### src/rtl/ahb_lite_slave_mem_pkg.sv
// rtl/ahb_lite_slave_mem_pkg.sv - shared AHB-Lite encodings and slave FSM state type
package ahb_lite_slave_mem_pkg;

    typedef enum logic [1:0] {
        HTRANS_IDLE   = 2'd0,
        HTRANS_BUSY   = 2'd1,
        HTRANS_NONSEQ = 2'd2,
        HTRANS_SEQ    = 2'd3
    } htrans_t;

    localparam logic [2:0] HSIZE_BYTE = 3'd0;
    localparam logic [2:0] HSIZE_HALF = 3'd1;
    localparam logic [2:0] HSIZE_WORD = 3'd2;

    localparam logic HRESP_OKAY  = 1'b0;
    localparam logic HRESP_ERROR = 1'b1;

    typedef enum logic [2:0] {
        ST_IDLE,
        ST_WAIT,
        ST_LAST,
        ST_ERR1,
        ST_ERR2
    } slv_state_t;

endpackage

### src/rtl/ahb_lite_slave_mem_byte_lane_gen.sv
// rtl/ahb_lite_slave_mem_byte_lane_gen.sv - HSIZE/addr to byte enables plus size/alignment error
module ahb_byte_lane_gen
    import ahb_lite_slave_mem_pkg::*;
(
    input  logic [2:0] i_size,
    input  logic [1:0] i_addr,
    output logic [3:0] o_byte_en,
    output logic       o_err
);

    // Illegal sizes are folded into the error flag so callers need one check
    always_comb begin
        o_byte_en = 4'b0000;
        o_err     = 1'b0;
        case (i_size)
            HSIZE_BYTE: o_byte_en = 4'b0001 << i_addr;
            HSIZE_HALF: begin
                o_byte_en = i_addr[1] ? 4'b1100 : 4'b0011;
                o_err     = i_addr[0];
            end
            HSIZE_WORD: begin
                o_byte_en = 4'b1111;
                o_err     = |i_addr;
            end
            default:    o_err = 1'b1;
        endcase
    end

endmodule

### src/rtl/ahb_lite_slave_mem.sv
// rtl/ahb_lite_slave_mem.sv - AHB-Lite SRAM slave with wait states and two-cycle ERROR
module ahb_lite_slave_mem
    import ahb_lite_slave_mem_pkg::*;
#(
    parameter int MEM_DEPTH   = 64,
    parameter int WAIT_STATES = 0
) (
    input  logic        HCLK,
    input  logic        HRESETn,
    input  logic        HSEL,
    input  logic [31:0] HADDR,
    input  logic        HWRITE,
    input  logic [2:0]  HSIZE,
    input  logic [1:0]  HTRANS,
    input  logic [31:0] HWDATA,
    input  logic        HREADY,
    output logic [31:0] HRDATA,
    output logic        HREADYOUT,
    output logic        HRESP
);

    localparam int         IDX_W         = (MEM_DEPTH > 1) ? $clog2(MEM_DEPTH) : 1;
    localparam logic [3:0] WAIT_CNT_INIT = (WAIT_STATES > 0) ? 4'(WAIT_STATES - 1) : 4'd0;

    logic [31:0]      r_mem [MEM_DEPTH];
    slv_state_t       r_state;
    slv_state_t       w_next;
    logic [3:0]       r_cnt;
    logic [IDX_W-1:0] r_idx;
    logic             r_write;
    logic [3:0]       r_be;

    htrans_t          w_htrans;
    logic [3:0]       w_be;
    logic             w_lane_err;
    logic             w_valid;
    logic             w_err;
    logic             w_capture;
    logic             w_unused;

    ahb_byte_lane_gen u_lane_gen (
        .i_size    (HSIZE),
        .i_addr    (HADDR[1:0]),
        .o_byte_en (w_be),
        .o_err     (w_lane_err)
    );

    assign w_htrans  = htrans_t'(HTRANS);
    assign w_valid   = HSEL & HREADY & ((w_htrans == HTRANS_NONSEQ) | (w_htrans == HTRANS_SEQ));
    assign w_err     = w_lane_err | ({1'b0, HADDR[7:2]} >= 7'(MEM_DEPTH));
    // Only accept a new address phase while this slave is itself signalling ready
    assign w_capture = w_valid & (r_state != ST_WAIT) & (r_state != ST_ERR1);
    assign w_unused  = ^HADDR[31:8];

    always_ff @(posedge HCLK or negedge HRESETn) begin
        if (!HRESETn) begin
            r_state <= ST_IDLE;
            r_cnt   <= 4'd0;
            r_idx   <= '0;
            r_write <= 1'b0;
            r_be    <= 4'd0;
        end else begin
            r_state <= w_next;
            if (r_state == ST_WAIT) begin
                r_cnt <= r_cnt - 4'd1;
            end
            if (w_capture) begin
                r_idx   <= HADDR[IDX_W+1:2];
                r_write <= HWRITE;
                r_be    <= w_be;
                r_cnt   <= WAIT_CNT_INIT;
            end
        end
    end

    always_comb begin
        w_next = r_state;
        case (r_state)
            ST_WAIT: if (r_cnt == 4'd0) w_next = ST_LAST;
            ST_ERR1: w_next = ST_ERR2;
            default: begin
                if (!w_valid) begin
                    w_next = ST_IDLE;
                end else if (w_err) begin
                    w_next = ST_ERR1;
                end else if (WAIT_STATES > 0) begin
                    w_next = ST_WAIT;
                end else begin
                    w_next = ST_LAST;
                end
            end
        endcase
    end

    always_comb begin
        HREADYOUT = 1'b1;
        HRESP     = HRESP_OKAY;
        HRDATA    = 32'd0;
        case (r_state)
            ST_WAIT: begin
                HREADYOUT = 1'b0;
                HRDATA    = r_mem[r_idx];
            end
            ST_LAST: HRDATA = r_mem[r_idx];
            ST_ERR1: begin
                HREADYOUT = 1'b0;
                HRESP     = HRESP_ERROR;
            end
            ST_ERR2: HRESP = HRESP_ERROR;
            default: ;
        endcase
    end

    // Commit happens on the edge that ends LAST, so a pipelined read sees it next cycle
    always_ff @(posedge HCLK) begin
        if ((r_state == ST_LAST) && r_write) begin
            for (int k = 0; k < 4; k++) begin
                if (r_be[k]) begin
                    r_mem[r_idx][8*k +: 8] <= HWDATA[8*k +: 8];
                end
            end
        end
    end

endmodule

### config.mk
export PLATFORM = ihp-sg13g2
export DESIGN_NAME = ahb_lite_slave_mem
export DESIGN_NICKNAME = d
export VERILOG_FILES = /design/src/rtl/ahb_lite_slave_mem_pkg.sv /design/src/rtl/ahb_lite_slave_mem_byte_lane_gen.sv /design/src/rtl/ahb_lite_slave_mem.sv
export SDC_FILE = /design/constraint.sdc
export NUM_CORES = 2
export LEC_CHECK = 0
export ABC_AREA = 0
export BUFFER_PORTS_ARGS = -buffer_cell sg13g2_buf_2
export CAP_MARGIN = 10
export CORE_MARGIN = 17
export CORE_UTILIZATION = 45
export DETAILED_ROUTE_END_ITERATION = 10
export PLACE_DENSITY = 0.69
export SLEW_MARGIN = 15
export SYNTH_ARGS = -nofsm -noshare
export SYNTH_HDL_FRONTEND = slang
export SYNTH_SLANG_ARGS = --single-unit
### constraint.sdc
create_clock -name HCLK -period 3.68 [get_ports HCLK]
set_input_delay 0.184 -clock HCLK [delete_from_list [all_inputs] [get_ports HCLK]]
set_output_delay 0.184 -clock HCLK [all_outputs]
set_load 0.01 [all_outputs]
### ihp-sg13g2_excerpts/config.mk
# Some lines of ihp-sg13g2/config.mk
# A value set with ?= is a default, which the design's own settings replace.
export DONT_USE_CELLS += \
sg13g2_lgcp_1 \
sg13g2_sighold \
sg13g2_slgcp_1 \
sg13g2_dfrbp_2
export CORE_MARGIN ?= 17.5
export PLACE_DENSITY ?= 0.65
export MIN_ROUTING_LAYER    ?= Metal2
export MAX_ROUTING_LAYER    ?= Metal5
### ihp-sg13g2_excerpts/tech.lef
# Some lines of ihp-sg13g2/lef/sg13g2_tech.lef
LAYER Metal1
  TYPE ROUTING ;
  DIRECTION HORIZONTAL ;
  PITCH 0.42 ;
  WIDTH 0.16 ;
END Metal1
LAYER Metal2
  TYPE ROUTING ;
  DIRECTION VERTICAL ;
  PITCH 0.48 ;
  WIDTH 0.20 ;
END Metal2
LAYER Metal3
  TYPE ROUTING ;
  DIRECTION HORIZONTAL ;
  PITCH 0.42 ;
  WIDTH 0.20 ;
END Metal3
LAYER Metal4
  TYPE ROUTING ;
  DIRECTION VERTICAL ;
  PITCH 0.48 ;
  WIDTH 0.20 ;
END Metal4
LAYER Metal5
  TYPE ROUTING ;
  DIRECTION HORIZONTAL ;
  PITCH 0.42 ;
  WIDTH 0.20 ;
END Metal5
# Some lines of ihp-sg13g2/lef/sg13g2_stdcell.lef
SITE CoreSite
  CLASS CORE ;
  SIZE 0.48 BY 3.78 ;
END CoreSite
### ihp-sg13g2_excerpts/setRC.tcl
# Some lines of ihp-sg13g2/setRC.tcl
# Resistance in kohm and capacitance in pF, per um of wire. Final timing uses extracted values instead.
set_layer_rc -layer Metal2 -resistance 2.53519E-03 -capacitance 1.69121E-04
set_layer_rc -layer Metal3 -resistance 1.54329E-03 -capacitance 1.82832E-04
set_layer_rc -layer Metal4 -resistance 6.31424E-04 -capacitance 1.66454E-04
set_layer_rc -layer Metal5 -resistance 6.84051E-04 -capacitance 8.57431E-05
set_wire_rc -signal -resistance 2.07259E-03 -capacitance 1.73072E-04
set_wire_rc -clock -resistance 2.48603E-03 -capacitance 1.44812E-04
### ihp-sg13g2_excerpts/cells.lib
/* Parts of the Liberty data used for synthesis and timing (excerpt, values as in the source). It
   holds, for a selection of cell families, the type with the most total area after synthesis. It
   also covers part of the worst setup path after layout. Some of that path's arcs have their delay
   table, in full. Of an arc's conditions, only those that set its delay on the path are kept. The
   other tables are samples, cut to their first index points. Other cells, attributes and tables are
   omitted. */
/* ihp-sg13g2/lib/sg13g2_stdcell_typ_1p20V_25C.lib */
library (sg13g2_stdcell_typ_1p20V_25C) {
  delay_model : table_lookup;
  capacitive_load_unit (1,pf);
  leakage_power_unit : "1pW";
  time_unit : "1ns";
  voltage_unit : "1V";
  nom_temperature : 25;
  nom_voltage : 1.2;
  operating_conditions (sg13g2_stdcell_typ_1p20V_25C) {
    process : 1;
    temperature : 25;
    voltage : 1.2;
  }
  power_lut_template (POWER_7x7ds1) {
    variable_1 : input_transition_time;
    variable_2 : total_output_net_capacitance;
  }
  lu_table_template (TIMING_DELAY_7x7ds1) {
    variable_1 : input_net_transition;
    variable_2 : total_output_net_capacitance;
  }
  power_lut_template (passive_POWER_7x1ds1) {
    variable_1 : input_transition_time;
  }
  cell (sg13g2_a21oi_1) {
    area : 9.072;
    pin (Y) {
      direction : "output";
      function : "!((A1*A2)+B1)";
      max_capacitance : 0.3;
      timing () {
        related_pin : "A1";
        timing_sense : negative_unate;
        timing_type : combinational;
        cell_fall (TIMING_DELAY_7x7ds1) {
          index_1 ("0.0186, 0.0966, 0.174, 0.3294, 0.6408, 1.263, 2.5074");
          index_2 ("0.001, 0.0234, 0.039, 0.0648, 0.108, 0.18, 0.3");
          values ( \
            "0.0394872, 0.134277, 0.198303, 0.303911, 0.480465, 0.77393, 1.26324", \
            "0.0686326, 0.176287, 0.240891, 0.346468, 0.522885, 0.816986, 1.30587", \
            "0.0868663, 0.213236, 0.281434, 0.38842, 0.564757, 0.85844, 1.34795", \
            "0.112125, 0.271752, 0.351187, 0.467424, 0.647851, 0.941855, 1.43065", \
            "0.147382, 0.359059, 0.459309, 0.598676, 0.801644, 1.10879, 1.59943", \
            "0.194549, 0.483526, 0.615471, 0.796653, 1.04631, 1.40214, 1.92879", \
            "0.256659, 0.649864, 0.832757, 1.07519, 1.40579, 1.85542, 2.48437" \
          );
        }
      }
    }
    pin (A1) {
      direction : "input";
      capacitance : 0.00301392;
    }
    pin (A2) {
      direction : "input";
      capacitance : 0.00304949;
    }
    pin (B1) {
      direction : "input";
      capacitance : 0.00287829;
    }
  }
  cell (sg13g2_buf_2) {
    area : 9.072;
    pin (X) {
      direction : "output";
      function : "A";
      max_capacitance : 0.6;
      timing () {
        related_pin : "A";
        timing_sense : positive_unate;
        timing_type : combinational;
        cell_fall (TIMING_DELAY_7x7ds1) {
          index_1 ("0.0186, 0.0966, 0.174, 0.3294, 0.6408, 1.263, 2.5074");
          index_2 ("0.001, 0.0468, 0.078, 0.1296, 0.216, 0.36, 0.6");
          values ( \
            "0.0610477, 0.122568, 0.157706, 0.215185, 0.311077, 0.470558, 0.736255", \
            "0.0973287, 0.160149, 0.195372, 0.252816, 0.348678, 0.508213, 0.773823", \
            "0.121182, 0.185907, 0.221283, 0.278717, 0.374545, 0.533945, 0.799671", \
            "0.154834, 0.224317, 0.259635, 0.317004, 0.4127, 0.572011, 0.837483", \
            "0.200369, 0.278554, 0.314848, 0.371552, 0.466412, 0.625818, 0.890958", \
            "0.25536, 0.348347, 0.386094, 0.442896, 0.537948, 0.696205, 0.961124", \
            "0.323575, 0.436744, 0.478766, 0.539276, 0.635419, 0.794093, 1.05872" \
          );
        }
      }
    }
    pin (A) {
      direction : "input";
      capacitance : 0.00261926;
    }
  }
  cell (sg13g2_buf_4) {
    area : 14.5152;
    cell_leakage_power : 337.354;
    pin (X) {
      direction : "output";
      function : "A";
      max_capacitance : 1.2;
    }
    pin (A) {
      direction : "input";
      capacitance : 0.00370215;
    }
  }
  cell (sg13g2_dfrbpq_1) {
    area : 48.9888;
    cell_leakage_power : 510.516;
    pin (Q) {
      direction : "output";
      function : "IQ";
      max_capacitance : 0.3;
    }
    pin (CLK) {
      direction : "input";
      capacitance : 0.00276968;
      internal_power () {
        rise_power (passive_POWER_7x1ds1) {
          index_1 ("0.0186, 0.0966");
          values ( \
            "0.0110468, 0.0106605" \
          );
        }
      }
    }
    pin (D) {
      direction : "input";
      capacitance : 0.00141962;
    }
    pin (RESET_B) {
      direction : "input";
      capacitance : 0.00508666;
    }
    ff (IQ,IQN) {
      clear : "RESET_B'";
      clocked_on : "CLK";
      next_state : "D";
    }
  }
  cell (sg13g2_mux2_1) {
    area : 18.144;
    cell_leakage_power : 246.339;
    pin (X) {
      direction : "output";
      function : "(!S*A0)+(S*A1)";
      max_capacitance : 0.3;
      internal_power () {
        related_pin : "S";
        rise_power (POWER_7x7ds1) {
          index_1 ("0.0186, 0.0966, 0.174");
          index_2 ("0.001, 0.0234");
          values ( \
            "0.00907677, 0.00945737", \
            "0.00898543, 0.00934673", \
            "0.00895423, 0.00924473" \
          );
        }
      }
    }
    pin (A0) {
      direction : "input";
      capacitance : 0.00278055;
    }
    pin (A1) {
      direction : "input";
      capacitance : 0.00288461;
    }
    pin (S) {
      direction : "input";
      capacitance : 0.00505031;
    }
  }
  cell (sg13g2_mux4_1) {
    area : 38.1024;
    pin (X) {
      direction : "output";
      function : "(A0*(!S0*!S1))+(A1*(S0*!S1))+(A2*(!S0*S1))+(A3*(S0*S1))";
      max_capacitance : 0.3;
      timing () {
        related_pin : "S0";
        timing_sense : negative_unate;
        timing_type : combinational;
        when : "(A2 * !A3 * S1)";
        cell_fall (TIMING_DELAY_7x7ds1) {
          index_1 ("0.0186, 0.0966, 0.174, 0.3294, 0.6408, 1.263, 2.5074");
          index_2 ("0.001, 0.0234, 0.039, 0.0648, 0.108, 0.18, 0.3");
          values ( \
            "0.194835, 0.275779, 0.316005, 0.376246, 0.473544, 0.633285, 0.898353", \
            "0.234428, 0.315231, 0.355565, 0.416041, 0.513167, 0.672991, 0.938279", \
            "0.259685, 0.3404, 0.380296, 0.440952, 0.538142, 0.697789, 0.963171", \
            "0.296848, 0.377372, 0.417106, 0.477745, 0.574825, 0.734406, 0.999884", \
            "0.352369, 0.433161, 0.472763, 0.533236, 0.630368, 0.789764, 1.05485", \
            "0.432988, 0.514317, 0.554269, 0.61458, 0.711835, 0.871289, 1.13639", \
            "0.545097, 0.628162, 0.66899, 0.729649, 0.827378, 0.987331, 1.25271" \
          );
        }
      }
    }
    pin (A0) {
      direction : "input";
      capacitance : 0.0027824;
    }
    pin (A1) {
      direction : "input";
      capacitance : 0.00275974;
    }
    pin (A2) {
      direction : "input";
      capacitance : 0.00278105;
    }
    pin (A3) {
      direction : "input";
      capacitance : 0.00284281;
    }
    pin (S0) {
      direction : "input";
      capacitance : 0.00824878;
    }
    pin (S1) {
      direction : "input";
      capacitance : 0.00501805;
    }
  }
}
# Use of the excerpt's cells after synthesis
# synth_cells_by_type
cell_type,n,total_area_um2
dfrbpq_1,2066,101210.9
mux2_1,2394,43436.7
mux4_1,211,8039.6
buf_4,382,5544.8
a21oi_1,156,1415.2
buf_2,52,471.7
other types (33),1922,22466.4
total,7183,182585.4

# Cell delays on the worst setup path of the routed design
# Extracted parasitics: loads include the wires, and delays are computed at the effective capacitance, not at the whole load.
# layout_launch
path_kind,reg2out
launch_clk_at_ns,0.4502
# layout_arcs
cell_type,arc,edge_in_out,input_wire_delay_ns,input_slew_ns,fanout,load_cap_pF,cell_delay_ns
dfrbpq_2,CLK -> Q,rise -> rise,0.0000,0.0238,8,0.1038,0.3187
buf_1,A -> X,rise -> rise,0.0042,0.2150,4,0.0172,0.1602
buf_1,A -> X,rise -> rise,0.0002,0.0806,8,0.0477,0.2093
buf_2,A -> X,rise -> rise,0.0015,0.1989,7,0.0527,0.2042
buf_1,A -> X,rise -> rise,0.0014,0.1153,6,0.0474,0.2202
buf_1,A -> X,rise -> rise,0.0023,0.1981,8,0.0738,0.3150
mux4_1,S0 -> X,rise -> fall,0.0022,0.3040,1,0.0067,0.3113
and2_1,B -> X,fall -> fall,0.0001,0.0530,1,0.0030,0.0825
a21oi_1,B1 -> Y,fall -> rise,0.0000,0.0268,1,0.0166,0.1404
o21ai_1,A2 -> Y,rise -> fall,0.0004,0.1682,1,0.0132,0.1403
a221oi_1,C1 -> Y,fall -> rise,0.0003,0.1323,1,0.0132,0.1949
a21oi_1,A1 -> Y,rise -> fall,0.0003,0.2402,1,0.0354,0.2936
buf_2,A -> X,fall -> fall,0.0017,0.2433,1,0.0121,0.1524
# layout_path_end
arrival_ns,3.2077
required_time_ns,3.4960
setup_slack_ns,0.2883

==> flow_metrics.env <==
export IMPL_die_area_mm2=0.450
export IMPL_crit_path_end="HRDATA[21]"
export IMPL_p_sw_share_pct=23.7
export IMPL_synth_avg_cell_area_um2=25.4
export IMPL_cp_cell_sequence="buf_1 -> buf_1 -> buf_2 -> buf_1 -> buf_1 -> mux4_1 -> and2_1 -> a21oi_1 -> o21ai_1 -> a221oi_1 -> a21oi_1 -> buf_2"
export IMPL_tapCellCount=0
export IMPL_use_metal2_pct=26.7
export IMPL_fp_dieH_um=671
export IMPL_hp_class="input port to flop"
export IMPL_r2r_end="r_mem[14][5]$_DFFE_PP_"
export IMPL_power_leakage_nw=13800
export IMPL_rsz0062_at_grt="no"
export IMPL_hold_viol=0
export IMPL_viasPerCell=6.56
export IMPL_r2r_slack_ns=0.70
export IMPL_drc=0
export IMPL_synth_cells=7183
export IMPL_cts_tree="done"
export IMPL_num_vias=63600
export IMPL_io_buffers=82
export IMPL_worstPathArrival_ns=3.21
export IMPL_net_switching_power_mw=15.6
export IMPL_design_core_area_mm2=0.404
export IMPL_tns_ns=0
export IMPL_path_common_cell="buf_1"
export IMPL_diodes=0
export IMPL_drt_first_iter_violations=4184
export IMPL_track_usage_pct=11.7
export IMPL_cp_max_fo=8
export IMPL_drv_fanout=1
export IMPL_slowest_stage="dfrbpq_2"
export IMPL_power_internal_mw=50.1
export IMPL_status="finished with violations"
export IMPL_gp_congestion=0.470
export IMPL_cts_num_sinks=2066
export IMPL_failed_checks="max-fanout violations"
export IMPL_layout_cells_non_filler=9686
export IMPL_start_util_pct=45.2
export IMPL_grt_overflow=0
export IMPL_max_stage_delay_ns=0.32
export IMPL_r2r_start="r_idx[5]$_DFFE_PN0P_"
export IMPL_grt_max_degree=17
export IMPL_grt_use_metal4_pct=0.537
export IMPL_placed_cells=9275
export IMPL_yosysWarnings=1
export IMPL_synthToLayoutAreaGrowth_pct=14.1
export IMPL_maxSlewHeadroom_pct=59.0
export IMPL_ys_types=39
export IMPL_routed_wl_mm=422
export IMPL_ios=108
export IMPL_clk_pin_slew_ns=0.02
export IMPL_cp_required_ns=3.50
export IMPL_finalCritPeriodShare_pct=92.2
export IMPL_cts_path_max_buffers=4
export IMPL_numCtsBuffers=340
export IMPL_slew_viol_final=0
export IMPL_r2r_cells=8
export IMPL_setup_worst_path_start="r_idx[0]$_DFFE_PN0P_"
export IMPL_busiest_layer="Metal2"
export IMPL_routedWlPerCell_um=43.5
export IMPL_ir_worst_vdd_v=0.0129
export IMPL_utilization_pct=51.6
export IMPL_yosys_register_bits=2066
export IMPL_htreeDepth=6
export IMPL_clock_skew_ns=0.0160
export IMPL_clock_power_share_pct=31.9
export IMPL_min_period_ns=3.39
export IMPL_clockRootBuffer="buf_16"
export IMPL_setup_ws_ns=0.288
export IMPL_clk_latency_ns=0.46
export IMPL_endpoint_kind="primary output"
export IMPL_pre_cts_ws_ns=0.593
export IMPL_crit_type="flop to primary output"
export IMPL_grt_pass1_wl_mm=594
export IMPL_p_comb_share_pct=20.1
export IMPL_first_global_vias=67100
export IMPL_drv_cap=0
export IMPL_path_buf_inv=6
export IMPL_setup_violations=0
export IMPL_drtAntennaViolNets=0
export IMPL_dr_pass1_iters=5
export IMPL_grt_antenna_before_repair=2
export IMPL_use_metal3_pct=19.9
export IMPL_rows=168
export IMPL_drive_gt1_share_pct=7.83
export IMPL_crit_path_start_kind="flop"
export IMPL_final_nets=9752
export IMPL_yosysSeqAreaShare_pct=55.4
export IMPL_syn_area_mm2=0.183
export IMPL_die_w_um=671
export IMPL_path_depth=12
export IMPL_timing_fmax_ghz=0.295
export IMPL_pwr_share_seq_pct=48.0
export IMPL_tightest_slew_ns=1.03
export IMPL_hpwl_mm=309
export IMPL_power_density_mw_per_mm2=315
export IMPL_ys_flop_type="dfrbpq_1"
export IMPL_crit_family="buffers and inverters"
[per-stage QoR]
stage / hold slack (ns) / instance area (um2) / power (mW)
after CTS: 0.0116 / 208000 / 65.5
final: 0.189 / 208000 / 65.7
after floorplan: 0.280 / 197000 / 41.3
after global routing: 0.0678 / 208000 / 67.4
after detailed placement: 0.302 / 192000 / 44.7
after global placement: 0.296 / 192000 / 44.6
[timing repair]
action	in CTS	in global routing
hold endpoints to repair	203	0
endpoints found under the setup margin	3	9
setup buffers	0	3
gates resized for setup	1	5
hold buffers	58	0
pin swaps	0	2
[worst reg2reg max path, stage delays in order, from the launching register on]
cell      delay, ns
dfrbpq_1       0.27
buf_1          0.24
inv_2          0.19
buf_1          0.21
and2_1         0.49
buf_2          0.35
buf_1          0.25
nand3_1        0.59
mux2_1         0.26
[power groups by stage]
stage | sequential [mW] | clock [mW] | combinational, mW
after floorplan | 31.5 | 0 | 9.76
after detailed placement | 31.8 | 0 | 12.9
after CTS | 31.6 | 20.9 | 13.1
after global routing | 31.6 | 21.7 | 14.0
after global placement | 31.7 | 0 | 12.9
final | 31.6 | 20.9 | 13.2
[layer usage]
metal	part of all wire (%)	routed length [um]
Metal2	49	208000
Metal3	47	196000
Metal4	3.8	16000
Metal5	0.33	1410
[flip-flops by register name, indices dropped and copies added (netlist names)]
register	flops
r_be	4
r_cnt	4
r_mem	2048
r_idx	6
r_state	3
r_write	1
[cells by family (layout without fill, tap and decap cells)]
group	Yosys count	count (layout)	synth area share [%]
AOI/OAI and AO/OA	851	851	5.08
xor gates and xnor gates	3	3	0.0238
buffers and inverters	910	1366	7.19
DFF	2066	2066	55.4
muxes	2605	2605	28.2
other	1	2048	0.00397
and+or+nand+nor	747	747	4.07
[worst min-delay path by stage]
stage / cells past startpoint / to / slack (ns) / startpoint
finish: 6 / r_be[1]$_DFFE_PN0P_ / 0.19 / HSIZE[0]
CTS: 6 / r_be[1]$_DFFE_PN0P_ / 0.01 / HSIZE[0]
global route: 6 / r_be[1]$_DFFE_PN0P_ / 0.07 / HSIZE[0]
floorplan: 0 / r_be[0]$_DFFE_PN0P_ / 0.28 / HRESETn
global placement: 2 / r_cnt[0]$_DFFE_PN0P_ / 0.30 / r_cnt[0]$_DFFE_PN0P_
detailed placement: 2 / r_cnt[0]$_DFFE_PN0P_ / 0.30 / r_cnt[0]$_DFFE_PN0P_
[layout by cell type (no fill, tap or decap), drive strengths merged]
cell         netlist  routed
tiehi              1    2048
nand2b            52      52
nor3              63      63
nand2            242     242
or2               18      18
a221oi           139     139
and3              12      12
mux4             211     211
inv               15      15
buf              895    1293
mux2            2394    2394
or3                5       5
xor2               2       2
nor2b             18      18
a21o              61      61
o21ai            171     171
a21oi            157     157
and4              25      25
nand3             95      95
dfrbpq          2066    2066
and2              46      46
nor2             144     144
nor4              15      15
nand4              7       7
xnor2              1       1
dlygate4sd3        0      58
nand3b             5       5
a22oi            323     323
[synthesized netlist by cell type, types with 5 or more instances]
library cell  instances  area share [%]
nand2b_1             52            0.26
nor3_1               20           0.099
nand3_1              95            0.47
and2_1               46            0.23
dfrbpq_1           2066              55
nor2_2               46            0.27
and3_1                8           0.056
buf_4               382             3.0
nor4_2               12            0.14
a21o_1               61            0.42
or2_1                18           0.089
buf_2                52            0.26
mux4_1              211             4.4
nand3b_1              5           0.035
buf_1               269             1.1
nor3_2               43            0.38
nand2_2             133            0.79
or3_1                 5           0.035
buf_16               25            0.62
inv_1                11           0.033
mux2_1             2394              24
a221oi_1            139             1.1
o21ai_1             171            0.85
and4_1               25            0.20
nand2_1             109            0.43
nor2b_1              14           0.070
buf_8               167             2.2
a21oi_1             156            0.78
nor2_1               98            0.39
a22oi_1             323             1.9
nand4_1               7           0.042
[final cells by class]
cell class                      instances  area, um2
Clock buffer                          350      15900
Fill cell                           20800     196000
Inverter                               15       88.9
Multi-Input combinational cell       4206      68300
Sequential cell                      2066     101000
Tie cell                             2048      14900
Timing Repair Buffer                 1001       8140
No activity file was read; power rests on OpenSTA's default activity.
